$ cat config.mk
export PLATFORM = ihp-sg13g2
export DESIGN_NAME = fpa_round_pack
export DESIGN_NICKNAME = d
export VERILOG_FILES = /design/src/rtl/fpa_pkg.sv /design/src/rtl/fpa_rne_round.sv /design/src/rtl/fpa_round_pack.sv
export SDC_FILE = /design/constraint.sdc
export NUM_CORES = 1
export LEC_CHECK = 0
export BUFFER_PORTS_ARGS = -buffer_cell sg13g2_buf_2
export CORE_MARGIN = 20
export CORE_UTILIZATION = 53
export CTS_CLUSTER_SIZE = 5
export DETAILED_ROUTE_END_ITERATION = 10
export GPL_ROUTABILITY_DRIVEN = 1
export HOLD_SLACK_MARGIN = 0.08
export PLACE_DENSITY = 0.9
export SLEW_MARGIN = 20
export SYNTH_ARGS = -nofsm -noshare
export SYNTH_HDL_FRONTEND = slang
export SYNTH_SLANG_ARGS = --single-unit
$ cat constraint.sdc
create_clock -name clk -period 1.4 [get_ports clk]
set_input_delay 0.14 -clock clk [delete_from_list [all_inputs] [get_ports clk]]
set_output_delay 0.14 -clock clk [all_outputs]
set_load 0.01 [all_outputs]
$ cat src/rtl/fpa_pkg.sv
// Shared types and constants for the floating-point round/pack back end.
package fpa_pkg;

    localparam int unsigned FPA_EXP_W     = 10;
    localparam int unsigned MANT_W        = 28;
    localparam int unsigned FRAC_W        = 23;

    // Bit positions inside the 28-bit working mantissa.
    localparam int unsigned MANT_CARRY    = 27;
    localparam int unsigned MANT_HIDDEN   = 26;
    localparam int unsigned MANT_FRAC_LSB = 3;
    localparam int unsigned MANT_G        = 2;
    localparam int unsigned MANT_R        = 1;
    localparam int unsigned MANT_S        = 0;

    localparam int          BIAS          = 127;
    localparam int          EXP_MAX       = 2 * BIAS + 1;
    localparam int          CLAMP_EXP     = -26;
    localparam logic [31:0] QNAN          = 32'h7FC0_0000;

    typedef enum logic [1:0] {
        FPA_NORMAL = 2'd0,
        FPA_ZERO   = 2'd1,
        FPA_INF    = 2'd2,
        FPA_NAN    = 2'd3
    } fpa_class_t;

    typedef struct packed {
        logic                        sign;
        logic signed [FPA_EXP_W-1:0] exp;
        logic [MANT_W-1:0]           mant;
        fpa_class_t                  cls;
    } fpa_unpacked_t;

    // Fixed encodings for the non-NORMAL classes; NaN is always canonical.
    function automatic logic [31:0] fpa_pack_special(input fpa_class_t cls, input logic sign);
        logic [31:0] word;
        word = '0;
        case (cls)
            FPA_ZERO: word = {sign, 31'b0};
            FPA_INF:  word = {sign, 8'hFF, 23'b0};
            FPA_NAN:  word = QNAN;
            default:  word = '0;
        endcase
        return word;
    endfunction

endpackage

$ cat src/rtl/fpa_rne_round.sv
// Round-to-nearest-even on the normalized working mantissa.
module fpa_rne_round
    import fpa_pkg::*;
#(
    parameter int unsigned EXP_W = FPA_EXP_W
) (
    input  logic [MANT_HIDDEN:0]    mant_i,
    input  logic signed [EXP_W-1:0] exp_i,
    output logic [FRAC_W-1:0]       frac_c,
    output logic signed [EXP_W-1:0] exp_c,
    output logic                    hidden_c,
    output logic                    carry_c,
    output logic                    inexact_c
);

    localparam int unsigned SUM_W = MANT_HIDDEN - MANT_FRAC_LSB + 2;
    localparam logic signed [EXP_W-1:0] EXP_ONE = EXP_W'(1);

    logic             inc;
    logic [SUM_W-1:0] sum;

    // Increment {hidden, fraction} on G and (R | S | LSB); a carry-out means 10.000.. -> 1.000.. at exp+1.
    always_comb begin
        inc       = mant_i[MANT_G] & (mant_i[MANT_R] | mant_i[MANT_S] | mant_i[MANT_FRAC_LSB]);
        sum       = {1'b0, mant_i[MANT_HIDDEN:MANT_FRAC_LSB]} + SUM_W'(inc);
        carry_c   = sum[SUM_W-1];
        hidden_c  = sum[SUM_W-2];
        frac_c    = sum[FRAC_W-1:0];
        exp_c     = sum[SUM_W-1] ? (exp_i + EXP_ONE) : exp_i;
        inexact_c = mant_i[MANT_G] | mant_i[MANT_R] | mant_i[MANT_S];
    end

endmodule

$ cat src/rtl/fpa_round_pack.sv
// Normalizes, rounds (RNE) and packs an unpacked FP result into IEEE-754 single.
module fpa_round_pack
    import fpa_pkg::*;
#(
    parameter int unsigned EXP_W      = FPA_EXP_W,
    parameter int unsigned MAX_LSHIFT = 26
) (
    input  logic                    clk,
    input  logic                    rst,
    input  logic                    in_valid,
    output logic                    in_ready,
    input  logic [1:0]              in_class,
    input  logic                    in_sign,
    input  logic signed [EXP_W-1:0] in_exp,
    input  logic [MANT_W-1:0]       in_mant,
    output logic                    out_valid,
    input  logic                    out_ready,
    output logic [31:0]             out_number,
    output logic [2:0]              out_flags
);

    localparam int unsigned CNT_W = $clog2(MAX_LSHIFT + 1);
    localparam logic signed [FPA_EXP_W-1:0] EXP_ONE   = FPA_EXP_W'(1);
    localparam logic signed [FPA_EXP_W-1:0] EXP_OVF   = FPA_EXP_W'(EXP_MAX);
    localparam logic signed [EXP_W-1:0]     EXP_CLAMP = EXP_W'(CLAMP_EXP);

    typedef enum logic [1:0] {
        ST_IDLE  = 2'd0,
        ST_NORM  = 2'd1,
        ST_ROUND = 2'd2,
        ST_OUT   = 2'd3
    } state_t;

    state_t                      state_q, state_d;
    logic                        sign_q, sign_d;
    logic signed [FPA_EXP_W-1:0] exp_q, exp_d;
    logic [MANT_W-1:0]           mant_q, mant_d;
    logic [CNT_W-1:0]            cnt_q, cnt_d;
    logic                        in_ready_q, in_ready_d;
    logic                        out_valid_q, out_valid_d;
    logic [31:0]                 number_q, number_d;
    logic [2:0]                  flags_q, flags_d;

    fpa_unpacked_t               bundle_c;

    logic [FRAC_W-1:0]           rnd_frac;
    logic signed [FPA_EXP_W-1:0] rnd_exp;
    logic                        rnd_hidden;
    logic                        rnd_carry;
    logic                        rnd_inexact;
    logic                        rnd_norm;

    // Incoming operand bundle, with far-subnormal inputs collapsed to a lone sticky bit.
    always_comb begin
        bundle_c.sign = in_sign;
        bundle_c.cls  = fpa_class_t'(in_class);
        bundle_c.exp  = FPA_EXP_W'(in_exp);
        bundle_c.mant = in_mant;
        if (in_exp < EXP_CLAMP) begin
            bundle_c.exp  = EXP_ONE;
            bundle_c.mant = {{(MANT_W-1){1'b0}}, |in_mant};
        end
    end

    fpa_rne_round #(
        .EXP_W (FPA_EXP_W)
    ) u_rne_round (
        .mant_i    (mant_q[MANT_HIDDEN:0]),
        .exp_i     (exp_q),
        .frac_c    (rnd_frac),
        .exp_c     (rnd_exp),
        .hidden_c  (rnd_hidden),
        .carry_c   (rnd_carry),
        .inexact_c (rnd_inexact)
    );

    // After a rounding carry the value is 1.0 at exp+1, so it is normal.
    assign rnd_norm = rnd_carry | rnd_hidden;

    // Next-state, datapath and output-register updates.
    always_comb begin
        state_d     = state_q;
        sign_d      = sign_q;
        exp_d       = exp_q;
        mant_d      = mant_q;
        cnt_d       = cnt_q;
        in_ready_d  = in_ready_q;
        out_valid_d = out_valid_q;
        number_d    = number_q;
        flags_d     = flags_q;

        case (state_q)
            ST_IDLE: begin
                if (in_valid && in_ready_q) begin
                    in_ready_d = 1'b0;
                    cnt_d      = '0;
                    sign_d     = bundle_c.sign;
                    exp_d      = bundle_c.exp;
                    mant_d     = bundle_c.mant;
                    if (bundle_c.cls == FPA_NORMAL) begin
                        state_d = ST_NORM;
                    end else begin
                        number_d    = fpa_pack_special(bundle_c.cls, bundle_c.sign);
                        flags_d     = 3'b000;
                        out_valid_d = 1'b1;
                        state_d     = ST_OUT;
                    end
                end
            end

            ST_NORM: begin
                if (mant_q[MANT_CARRY] || (exp_q < EXP_ONE)) begin
                    mant_d = {1'b0, mant_q[MANT_W-1:2], mant_q[1] | mant_q[0]};
                    exp_d  = exp_q + EXP_ONE;
                end else if (!mant_q[MANT_HIDDEN] && (|mant_q[MANT_HIDDEN:0]) &&
                             (exp_q > EXP_ONE) && (cnt_q < CNT_W'(MAX_LSHIFT))) begin
                    mant_d = {mant_q[MANT_W-2:0], 1'b0};
                    exp_d  = exp_q - EXP_ONE;
                    cnt_d  = cnt_q + CNT_W'(1);
                end else begin
                    state_d = ST_ROUND;
                end
            end

            ST_ROUND: begin
                if (rnd_exp >= EXP_OVF) begin
                    number_d = {sign_q, 8'hFF, {FRAC_W{1'b0}}};
                    flags_d  = 3'b101;
                end else begin
                    number_d = {sign_q, (rnd_norm ? rnd_exp[7:0] : 8'h00), rnd_frac};
                    flags_d  = {1'b0, !mant_q[MANT_HIDDEN] & rnd_inexact, rnd_inexact};
                end
                out_valid_d = 1'b1;
                state_d     = ST_OUT;
            end

            ST_OUT: begin
                if (out_ready) begin
                    out_valid_d = 1'b0;
                    in_ready_d  = 1'b1;
                    state_d     = ST_IDLE;
                end
            end

            default: begin
                state_d = ST_IDLE;
            end
        endcase
    end

    // State and output registers; reset discards any bundle in flight.
    always_ff @(posedge clk or negedge rst) begin
        if (!rst) begin
            state_q     <= ST_IDLE;
            sign_q      <= 1'b0;
            exp_q       <= '0;
            mant_q      <= '0;
            cnt_q       <= '0;
            in_ready_q  <= 1'b1;
            out_valid_q <= 1'b0;
            number_q    <= '0;
            flags_q     <= '0;
        end else begin
            state_q     <= state_d;
            sign_q      <= sign_d;
            exp_q       <= exp_d;
            mant_q      <= mant_d;
            cnt_q       <= cnt_d;
            in_ready_q  <= in_ready_d;
            out_valid_q <= out_valid_d;
            number_q    <= number_d;
            flags_q     <= flags_d;
        end
    end

    assign in_ready   = in_ready_q;
    assign out_valid  = out_valid_q;
    assign out_number = number_q;
    assign out_flags  = flags_q;

endmodule

==> metrics.txt, run 1 <==
outcome complete, but fails checks; failing checks fanout limit, setup timing; Finished Core Util 0.729; # diodes 0; P&R area growth vs syn 33.4%; Setup crit start kind flop; WP buf/inv 2; Netlist Area Pre-Place 9820 sq um; max-fanout violation count 1; Hold Worst Slack 0.0993 ns; synthesized instance count 648; CTS Buf Count 17; H-tree depth 4; drt drc 0; crit path launch mant_q[17]$_DFFE_PN0P_; CP Cell Sequence nand3_1 -> nor4_2 -> nand4_1 -> a21o_2 -> nand2_2 -> buf_8 -> buf_16 -> o21ai_1; Max VDD drop 6.41 mV; CP Class flop to flop; wire per inst 37.4 um; num ports 82; Setup WS post-layout -0.382 ns; Setup Viol. Count Final 78; WP data arrival 2.00 ns; Finished Layout Cells 937; uppermost layer routed Metal5; Slew @ Worst Pin 0.344 ns; Metal4 wire length 7.67 mm; Slowest Stage Delay on Critical Path 0.31 ns; Final #Nets 971; TritonRoute pass-1 iters 5; worst-path fanout max 6; Synth top area share 0.414; sequential fraction of the synthesis area 0.414; Power Dens Cells 370 nW/um^2; kind of end point of the critical path flop; crit-path leading delay family simple AND/OR/NAND/NOR gates; I/O Buffers 81; Final HPWL DP 19.5 mm; Synth area leaders dfrbpq_1 (41%), o21ai_1 (5.6%), mux2_1 (5.4%); Syn Nets 693; CTS tree built; Metal2 wire length 13.9 mm; Setup Skew 0.00754 ns; DRT iter0 DRCs 1078; clock latency on the worst-skew pair 0.35 ns; Starting Density 0.547; fmax 0.561 GHz; Final Slew Violations 0; CTS max path bufs 2; Worst-path clk slew 0.04 ns; multi-input logic area 5020 sq um; relative slew slack 0.863; initial antenna violation count 0; vias in the first global route 6339; Total GRT Usage 0.128; pin count of the biggest net entering global routing 17; Synth area leader dfrbpq_1; detailed-route via count 7343; WL final 35.0 mm; overall power 4.86 mW; Critical-path top delay cell nor4_2; Netlist cell types 34; Die W 176 um; RSZ-0062 raised after global routing yes; TAP cells 0; endpoints failing hold 0; ANT nets after route 0; Min-Delay Path Class primary input to flop; drt via density 7.84; CTS root buffer buf_4; DIE HEIGHT 176 um; crit share post-route 1.27; global placement routability congestion 0.568; DIE AREA 31000 sq um; Tmin final 1.78 ns; max_cap viols 0; Data required, critical path 1.62 ns; Yosys warnings 1; WL Metal3 13.0 mm; worst r2r src mant_q[17]$_DFFE_PN0P_; HP Start in_exp[0]; clk sink count 83; # placed instances 830; share of cells above drive strength 1 0.216; core area 18000 sq um; Yosys reg bits 83; Mapped Avg Cell Area 15.2 sq um; global-route wire length before repair 44.9 mm; Leak Pwr 436 nW; total grt overflow 0; Std-Cell Rows 35; Most used DFF post-synth dfrbpq_1; Layout fillers 666; sequential cell area 4100 sq um
cells in the mapped netlist, drive strengths merged, types with 5 or more instances:
cell	number
and3	8
a21oi	52
mux2	29
and4	11
nand2	65
or2	5
o21ai	61
buf	64
a22oi	27
nor4	20
and2	7
nor2b	7
nand2b	5
nor3	16
a221oi	23
nor2	34
inv	40
nand3	28
dfrbpq	83
nand4	18
xnor2	27
a21o	11
flip-flops by register name, indices dropped and copies added (netlist names):
signal and count:
out_number 32, out_valid 1, sign_q 1, cnt_q 5, exp_q 10, in_ready 1
state_q 2, out_flags 3, mant_q 28
metrics by stage:
stage	setup TNS, ns	worst slack, ns	cell area [sq um]
after floorplan	0	0.0393	9820
after global placement	-1.08	-0.0684	11200
after detailed placement	-3.65	-0.147	11200
after CTS	-1.13	-0.0634	12500
after global routing	-19.37	-0.382	13100
final	-19.83	-0.382	13100
routing by layer:
metal	GRT usage	up-vias
Metal1	-	2957
Metal5	0	-
Metal2	0.321	3285
Metal3	0.175	1035
Metal4	0.0403	66
worst reg2reg max path, stage by stage, from the launching register on:
cell      delay [ns]
dfrbpq_1        0.28
nand3_1         0.24
nor4_2          0.31
nand4_1         0.27
a21o_2          0.22
nand2_2         0.10
buf_8           0.11
buf_16          0.07
o21ai_1         0.06
final cells by class:
cell class | instances | area share
clock buffers | 17 | 0.0299
repair buffers | 323 | 0.252
multi-input cells | 461 | 0.383
clock inverters | 13 | 0.00540
flip-flops and latches | 83 | 0.313
inverters | 40 | 0.0166
cells in the final DEF (no fill, tap or decap), drive strengths merged, types with 8 or more instances in the layout:
cell,n
dlygate4sd3,37
and4,11
and3,8
xnor2,27
dfrbpq,83
nor3,16
a221oi,23
mux2,29
nand3,28
nor4,20
a21oi,52
inv,53
nor2,34
a21o,11
buf,303
nand2,65
nand4,18
o21ai,61
a22oi,27
power by group:
part	switching (mW)	internal (mW)
sequential	0.00213	3.02
clock	0.733	0.892
combinational	0.0991	0.105
total	0.834	4.02
cells by family (layout without fill, tap and decap cells):
logic type	count (synthesis)	count (layout)	synth area share
buffers and inverters	104	393	0.0911
DFF	83	83	0.414
muxes	29	29	0.0536
xor gates and xnor gates	28	28	0.0414
and+or+nand+nor	230	230	0.216
AOI/OAI and AO/OA	174	174	0.184
final timing paths:
path,to,slack [ns],cells past startpoint
hold / removal,exp_q[0]$_DFFE_PN0P_,0.1,4
setup / recovery,out_number[2]$_DFFE_PN0P_,-0.38,8
hold reg to reg,out_number[7]$_DFFE_PN0P_,0.29,2
setup reg to reg,out_number[2]$_DFFE_PN0P_,-0.38,8
max in group asynchronous,mant_q[8]$_DFFE_PN0P_,0.42,4
min in group asynchronous,out_number[31]$_DFFE_PN0P_,0.42,2
timing repair:
item | in CTS | in global routing
endpoints found under the hold margin | 39 | 1
gates resized for setup | 31 | 71
setup buffers | 11 | 36
hold buffers | 36 | 1
setup endpoints to repair | 63 | 79
pin swaps | 31 | 51
cloned | 0 | 0
(Power assumes the default switching activity.)
==> run 2: changes to the inputs <==
==> constraint.sdc (replaced) <==
create_clock -name clk -period 1.4 [get_ports clk]
set_input_delay 0.21 -clock clk [delete_from_list [all_inputs] [get_ports clk]]
set_output_delay 0.21 -clock clk [all_outputs]
set_load 0.01 [all_outputs]
==> run 2 against run 1 <==
Compared with the run above:
- sequential power is essentially flat
- the run still ends with fanout limit, setup timing unresolved
- global-route usage fell by 0.86 points
- core utilization decreased by 2.6 points
- first-iteration DRC count fell by 24%
- highest routed layer unchanged
==> metrics.txt, run 2 (synthesized netlist as in run 1, its figures left out) <==
most frequent cells in the layout buf_1 (145), buf_2 (111), nand2_1 (63); Std-Cell Rows 35 (unchanged); # diodes 0 (unchanged); H-tree depth 4 (unchanged); crit path launch mant_q[3]$_DFFE_PN0P_; Logic pwr share 0.029 (-0.013); Min-Delay Path Class primary input to flop; overall power 4.77 mW (-1.8%); initial antenna violation count 0 (unchanged); crit share post-route 1.26 (-0.0172); WL final 33.2 mm (-5.3%); Final #Nets 933 (-3.9%); commonest non-fill, non-tap cell in the layout buf_1; fmax 0.569 GHz (+1.4%); Tmin final 1.76 ns (-0.0240 ns); Power Dens Cells 377 nW/um^2 (+1.8%); P&R area growth vs syn 28.7%; TritonRoute pass-1 iters 5 (unchanged); Setup WS post-layout -0.358 ns (+0.0240 ns); Starting Density 0.547 (unchanged); Metal4 wire length 6.82 mm (-11%); Final HPWL DP 19.5 mm (-0.18%); Max VDD drop 11.0 mV (+71%); switching pwr 0.798 mW (-4.3%); DIE HEIGHT 176 um (unchanged); clk sink count 83 (unchanged); Data required, critical path 1.59 ns (-0.03 ns); sequential cell area 4110 sq um (+0.18%); multi-input logic area 5080 sq um (+1.3%); share of cells above drive strength 1 0.251 (+0.0358); max-fanout violation count 1 (unchanged); Worst-path clk slew 0.04 ns (about the same); Sequential Power Share 0.635 (+0.012); Total GRT Usage 0.120 (-0.00861); drt drc 0 (unchanged); core area 18000 sq um (unchanged); endpoints failing hold 0 (unchanged); total grt overflow 0 (unchanged); Setup crit start kind flop; DIE AREA 31000 sq um (unchanged); Leak Pwr 455 nW (+4.5%); Layout fillers 712 (+6.9%); drt via density 7.87 (+0.45%); Metal2 wire length 13.3 mm (-4.0%); CTS root buffer buf_4; Hold Worst Slack 0.117 ns (+0.0177 ns); TAP cells 0 (unchanged); max FFs per register 32 (unchanged); I/O Buffers 81 (unchanged); CTS max path bufs 2 (unchanged); Setup Skew 0.0104 ns (+0.00285 ns); RSZ-0062 raised after global routing yes; relative slew slack 0.857 (-0.00634); Die W 176 um (unchanged); failing checks fanout limit, setup timing; wire per inst 36.9 um (-1.3%); HP Start in_exp[8]; Slew @ Worst Pin 0.360 ns (+0.0159 ns); outcome complete, but fails checks; detailed-route via count 7077 (-3.6%); ANT nets after route 0 (unchanged); clock latency on the worst-skew pair 0.34 ns (about the same); worst-path fanout max 6 (unchanged); Setup Viol. Count Final 79 (+1.3%); vias in the first global route 5903 (-6.9%); sw frac 0.168 (-0.00431); worst r2r src mant_q[3]$_DFFE_PN0P_; pin count of the biggest net entering global routing 17 (unchanged); CP Class flop to flop; WL Metal3 12.6 mm (-3.2%); kind of end point of the critical path flop; CTS tree built; WP data arrival 1.94 ns (-0.06 ns); CTS Buf Count 17 (unchanged); global-route wire length before repair 42.2 mm (-6.0%); Clk network pwr share 0.336 (about the same); P_int 3.97 mW (-1.3%); DRT iter0 DRCs 820 (-24%); Final Slew Violations 0 (unchanged); num ports 82 (unchanged); max_cap viols 0 (unchanged); global placement routability congestion 0.553 (-2.8%)
## run 2: what timing repair did
item / 4_1_cts / 5_1_grt
setup endpoints to repair: 75 / 79
resized for setup: 36 / 91
hold buffers: 1 / 0
endpoints found under the hold margin: 1 / 0
pin swaps: 29 / 60
setup buffers: 18 / 26
## run 2: stage by stage
| step | util | worst slack [ns] | TNS (ns) | std cells | cell area [sq um] |
|---|---|---|---|---|---|
| final | 0.704 | -0.358 | -13.67 | 899 | 12600 |
| after global routing | 0.704 | -0.332 | -14.14 | 899 | 12600 |
| after CTS | 0.667 | -0.108 | -1.17 | 877 | 12000 |
| after detailed placement | 0.623 | -0.133 | -3.92 | 830 | 11200 |
| after global placement | 0.623 | -0.0725 | -1.17 | 830 | 11200 |
| after floorplan | - | 0.0393 | 0 | 648 | 9820 |
## run 2: layout make-up
| cell class | count | area share |
|---|---|---|
| clock buffers | 17 | 0.0310 |
| clock inverters | 13 | 0.00560 |
| inverters | 40 | 0.0172 |
| multi-input cells | 461 | 0.402 |
| flip-flops and latches | 83 | 0.325 |
| repair buffers | 285 | 0.219 |
## run 2: per-layer routing
| metal | vias to the layer above | share of wire | GRT usage |
|---|---|---|---|
| Metal1 | 2873 | - | - |
| Metal2 | 3201 | 0.40 | 0.314 |
| Metal3 | 935 | 0.38 | 0.169 |
| Metal4 | 68 | 0.21 | 0.0153 |
| Metal5 | - | 0.012 | 0 |
## run 2: final timing paths
kind / end / slack (ns) / cells past startpoint
worst max register to register: mant_q[21]$_DFFE_PN0P_ / -0.36 / 8
worst min register to register: out_number[15]$_DFFE_PN0P_ / 0.29 / 2
max in group asynchronous: exp_q[2]$_DFFE_PN0P_ / 0.73 / 3
min in group asynchronous: out_number[31]$_DFFE_PN0P_ / 0.14 / 1
worst min-delay path: exp_q[8]$_DFFE_PN0P_ / 0.12 / 3
worst max-delay path: mant_q[21]$_DFFE_PN0P_ / -0.36 / 8
## run 2: critical path: stages, from the launching register on
cell	delay, ns
dfrbpq_1	0.25
nor4_2	0.20
nand4_1	0.23
or2_1	0.19
a221oi_1	0.23
buf_2	0.18
buf_1	0.11
a221oi_1	0.05
a21oi_1	0.16
## run 2: power by group through the flow
stage | registers (mW) | logic [mW] | clock network [mW]
floorplan | 3.05 | 0.0207 | 0
global placement | 3.05 | 0.119 | 0
detailed placement | 3.05 | 0.123 | 0
CTS | 3.02 | 0.126 | 1.57
global route | 3.03 | 0.148 | 1.66
finish | 3.03 | 0.140 | 1.60
==> run 3: changes to the inputs <==
--- a/config.mk
+++ b/config.mk
@@ -6,6 +6,7 @@
 export NUM_CORES = 1
 export LEC_CHECK = 0
 export BUFFER_PORTS_ARGS = -buffer_cell sg13g2_buf_2
+export CORE_ASPECT_RATIO = 0.9
 export CORE_MARGIN = 20
 export CORE_UTILIZATION = 53
 export CTS_CLUSTER_SIZE = 5
==> run 3 against run 2 <==
Compared with the run above:
- the run still ends with fanout limit, setup timing unresolved
- sequential power barely moved
- clock power rose by 62%
- first-iteration DRC count fell by 1.7%
- core utilization rose by 1.0 points
- maximum frequency rose by 3.4%
- die area barely moved
- critical path type unchanged
- largest power group unchanged
==> metrics.txt, run 3 (synthesized netlist as in run 1, its figures left out) <==
DIE AREA 31000 sq um (about the same); CTS max path bufs 2 (unchanged); WL final 32.1 mm (-3.2%); WP data arrival 1.87 ns (-0.07 ns); Starting Density 0.551 (+0.00395); outcome complete, but fails checks; Setup TNS Final -12.67 ns (+1.00 ns); TAP cells 0 (unchanged); endpoints failing hold 0 (unchanged); Leak Pwr 445 nW (-2.2%); max FFs per register 32 (unchanged); CTS Buf Count 17 (unchanged); Setup Viol. Count Final 78 (-1.3%); Die W 184 um (+4.2%); CTS tree built; Data required, critical path 1.57 ns (-0.02 ns); ANT nets after route 0 (unchanged); Max VDD drop 8.39 mV (-23%); clock latency on the worst-skew pair 0.30 ns (-0.04 ns); initial antenna violation count 0 (unchanged); Min-Delay Path Class primary input to flop; most frequent cells in the layout buf_1 (124), buf_2 (112), dfrbpq_1 (66); failing checks fanout limit, setup timing; Layout fillers 688 (-3.4%); Slew @ Worst Pin 0.280 ns (-0.0794 ns); H-tree depth 4 (unchanged); Worst-path clk slew 0.03 ns (about the same); crit share post-route 1.21 (-0.0409); Final Slew Violations 0 (unchanged); Power Dens Cells 453 nW/um^2 (+20%); CTS root buffer buf_8; clk sink count 83 (unchanged); CP Class flop to flop; post-place setup slack -0.0883 ns (+0.0449 ns); WP buf/inv 2 (unchanged); DIE HEIGHT 169 um (-4.0%); vias in the first global route 6075 (+2.9%); detailed-route via count 6826 (-3.5%); share of cells above drive strength 1 0.245 (-0.00624); Final #Nets 911 (-2.4%); core area 17800 sq um (-0.72%); Tmin final 1.70 ns (-0.0572 ns); TritonRoute pass-1 iters 4 (-1); relative slew slack 0.888 (+0.0317); commonest non-fill, non-tap cell in the layout buf_1; total grt overflow 0 (unchanged); Setup Skew 0.00937 ns (-0.00102 ns); P&R area growth vs syn 29.6%; I/O Buffers 81 (unchanged); max-fanout violation count 1 (unchanged); wire per inst 36.6 um (-0.72%); Setup crit start kind flop; drt via density 7.78 (-1.1%); fmax 0.588 GHz (+3.4%); Critical-path top delay cell nor4_1; global placement routability congestion 0.552 (-0.13%); Slowest Stage Delay on Critical Path 0.25 ns (about the same); worst-path fanout max 8 (+2); Setup WS post-layout -0.301 ns (+0.0572 ns); pin count of the biggest net entering global routing 17 (unchanged); # diodes 0 (unchanged); global-route wire length before repair 43.6 mm (+3.3%); Std-Cell Rows 33 (-5.7%); kind of end point of the critical path flop; RSZ-0062 raised after global routing yes; Final HPWL DP 19.0 mm (-2.5%); num ports 82 (unchanged); crit-path leading delay family simple AND/OR/NAND/NOR gates; max_cap viols 0 (unchanged); DRT iter0 DRCs 806 (-1.7%); overall power 5.77 mW (+21%); Total GRT Usage 0.124 (+0.00465); CP Cell Sequence nor4_1 -> nand4_1 -> or2_1 -> a221oi_1 -> buf_4 -> buf_1 -> a21oi_1; drt drc 0 (unchanged)
[run 3: cell types whose count changed in the layout (fill, tap and decap cells not counted), moves of 5 or more]
cell	delta
buf_1	-21
buf_8	-15
buf_16	+14
a21oi_1	+6
a21oi_2	-6
dfrbpq_1	+5
dfrbpq_2	-5
[run 3: stage by stage]
stage	hold slack [ns]	util	instances	instance area [sq um]
5_1_grt	0.104	0.714	877	12700
4_1_cts	0.104	0.689	861	12300
2_1_floorplan	0.263	-	648	9820
3_3_place_gp	0.272	0.625	819	11100
6_report	0.118	0.714	877	12700
3_5_place_dp	0.276	0.625	819	11100
[run 3: layout make-up]
| cell class | count | area [sq um] | area share |
|---|---|---|---|
| clock buffer | 17 | 749 | 0.0588 |
| clock inverter | 13 | 70.8 | 0.00556 |
| inverter | 40 | 218 | 0.0171 |
| multi-input combinational | 461 | 5060 | 0.397 |
| sequential | 83 | 4100 | 0.322 |
| timing repair buffer | 263 | 2540 | 0.199 |
[run 3: power by group]
part | internal (mW) | switching [mW] | total, mW
combinational | 0.0535 | 0.0869 | 0.140
sequential | 3.03 | 0.00326 | 3.03
clock | 1.74 | 0.862 | 2.60
total | 4.82 | 0.953 | 5.77
[run 3: per-layer routing]
metal / track usage / vias up / share of wire / wire (um)
Metal5: 0 / - / 0.0055 / 178
Metal4: 0.0226 / 35 / 0.16 / 5050
Metal3: 0.185 / 785 / 0.42 / 13400
Metal2: 0.307 / 3178 / 0.42 / 13500
Metal1: - / 2828 / - / -
[run 3: final timing paths]
| check | startpoint | end | slack (ns) | cells after the start |
|---|---|---|---|---|
| setup / recovery | mant_q[9]$_DFFE_PN0P_ | mant_q[20]$_DFFE_PN0P_ | -0.30 | 7 |
| hold / removal | in_sign | sign_q$_DFFE_PN0P_ | 0.12 | 2 |
| setup reg to reg | mant_q[9]$_DFFE_PN0P_ | mant_q[20]$_DFFE_PN0P_ | -0.30 | 7 |
| hold reg to reg | out_number[8]$_DFFE_PN0P_ | out_number[8]$_DFFE_PN0P_ | 0.29 | 2 |
| max in group asynchronous | rst | cnt_q[0]$_DFFE_PN0P_ | 0.70 | 3 |
| min in group asynchronous | rst | exp_q[5]$_DFFE_PN0P_ | 0.19 | 1 |
[run 3: timing repair]
action,4_1_cts,5_1_grt
gates resized for setup,39,61
hold buffers,0,0
pin swaps,43,26
setup buffers,13,21
endpoints found under the setup margin,75,77
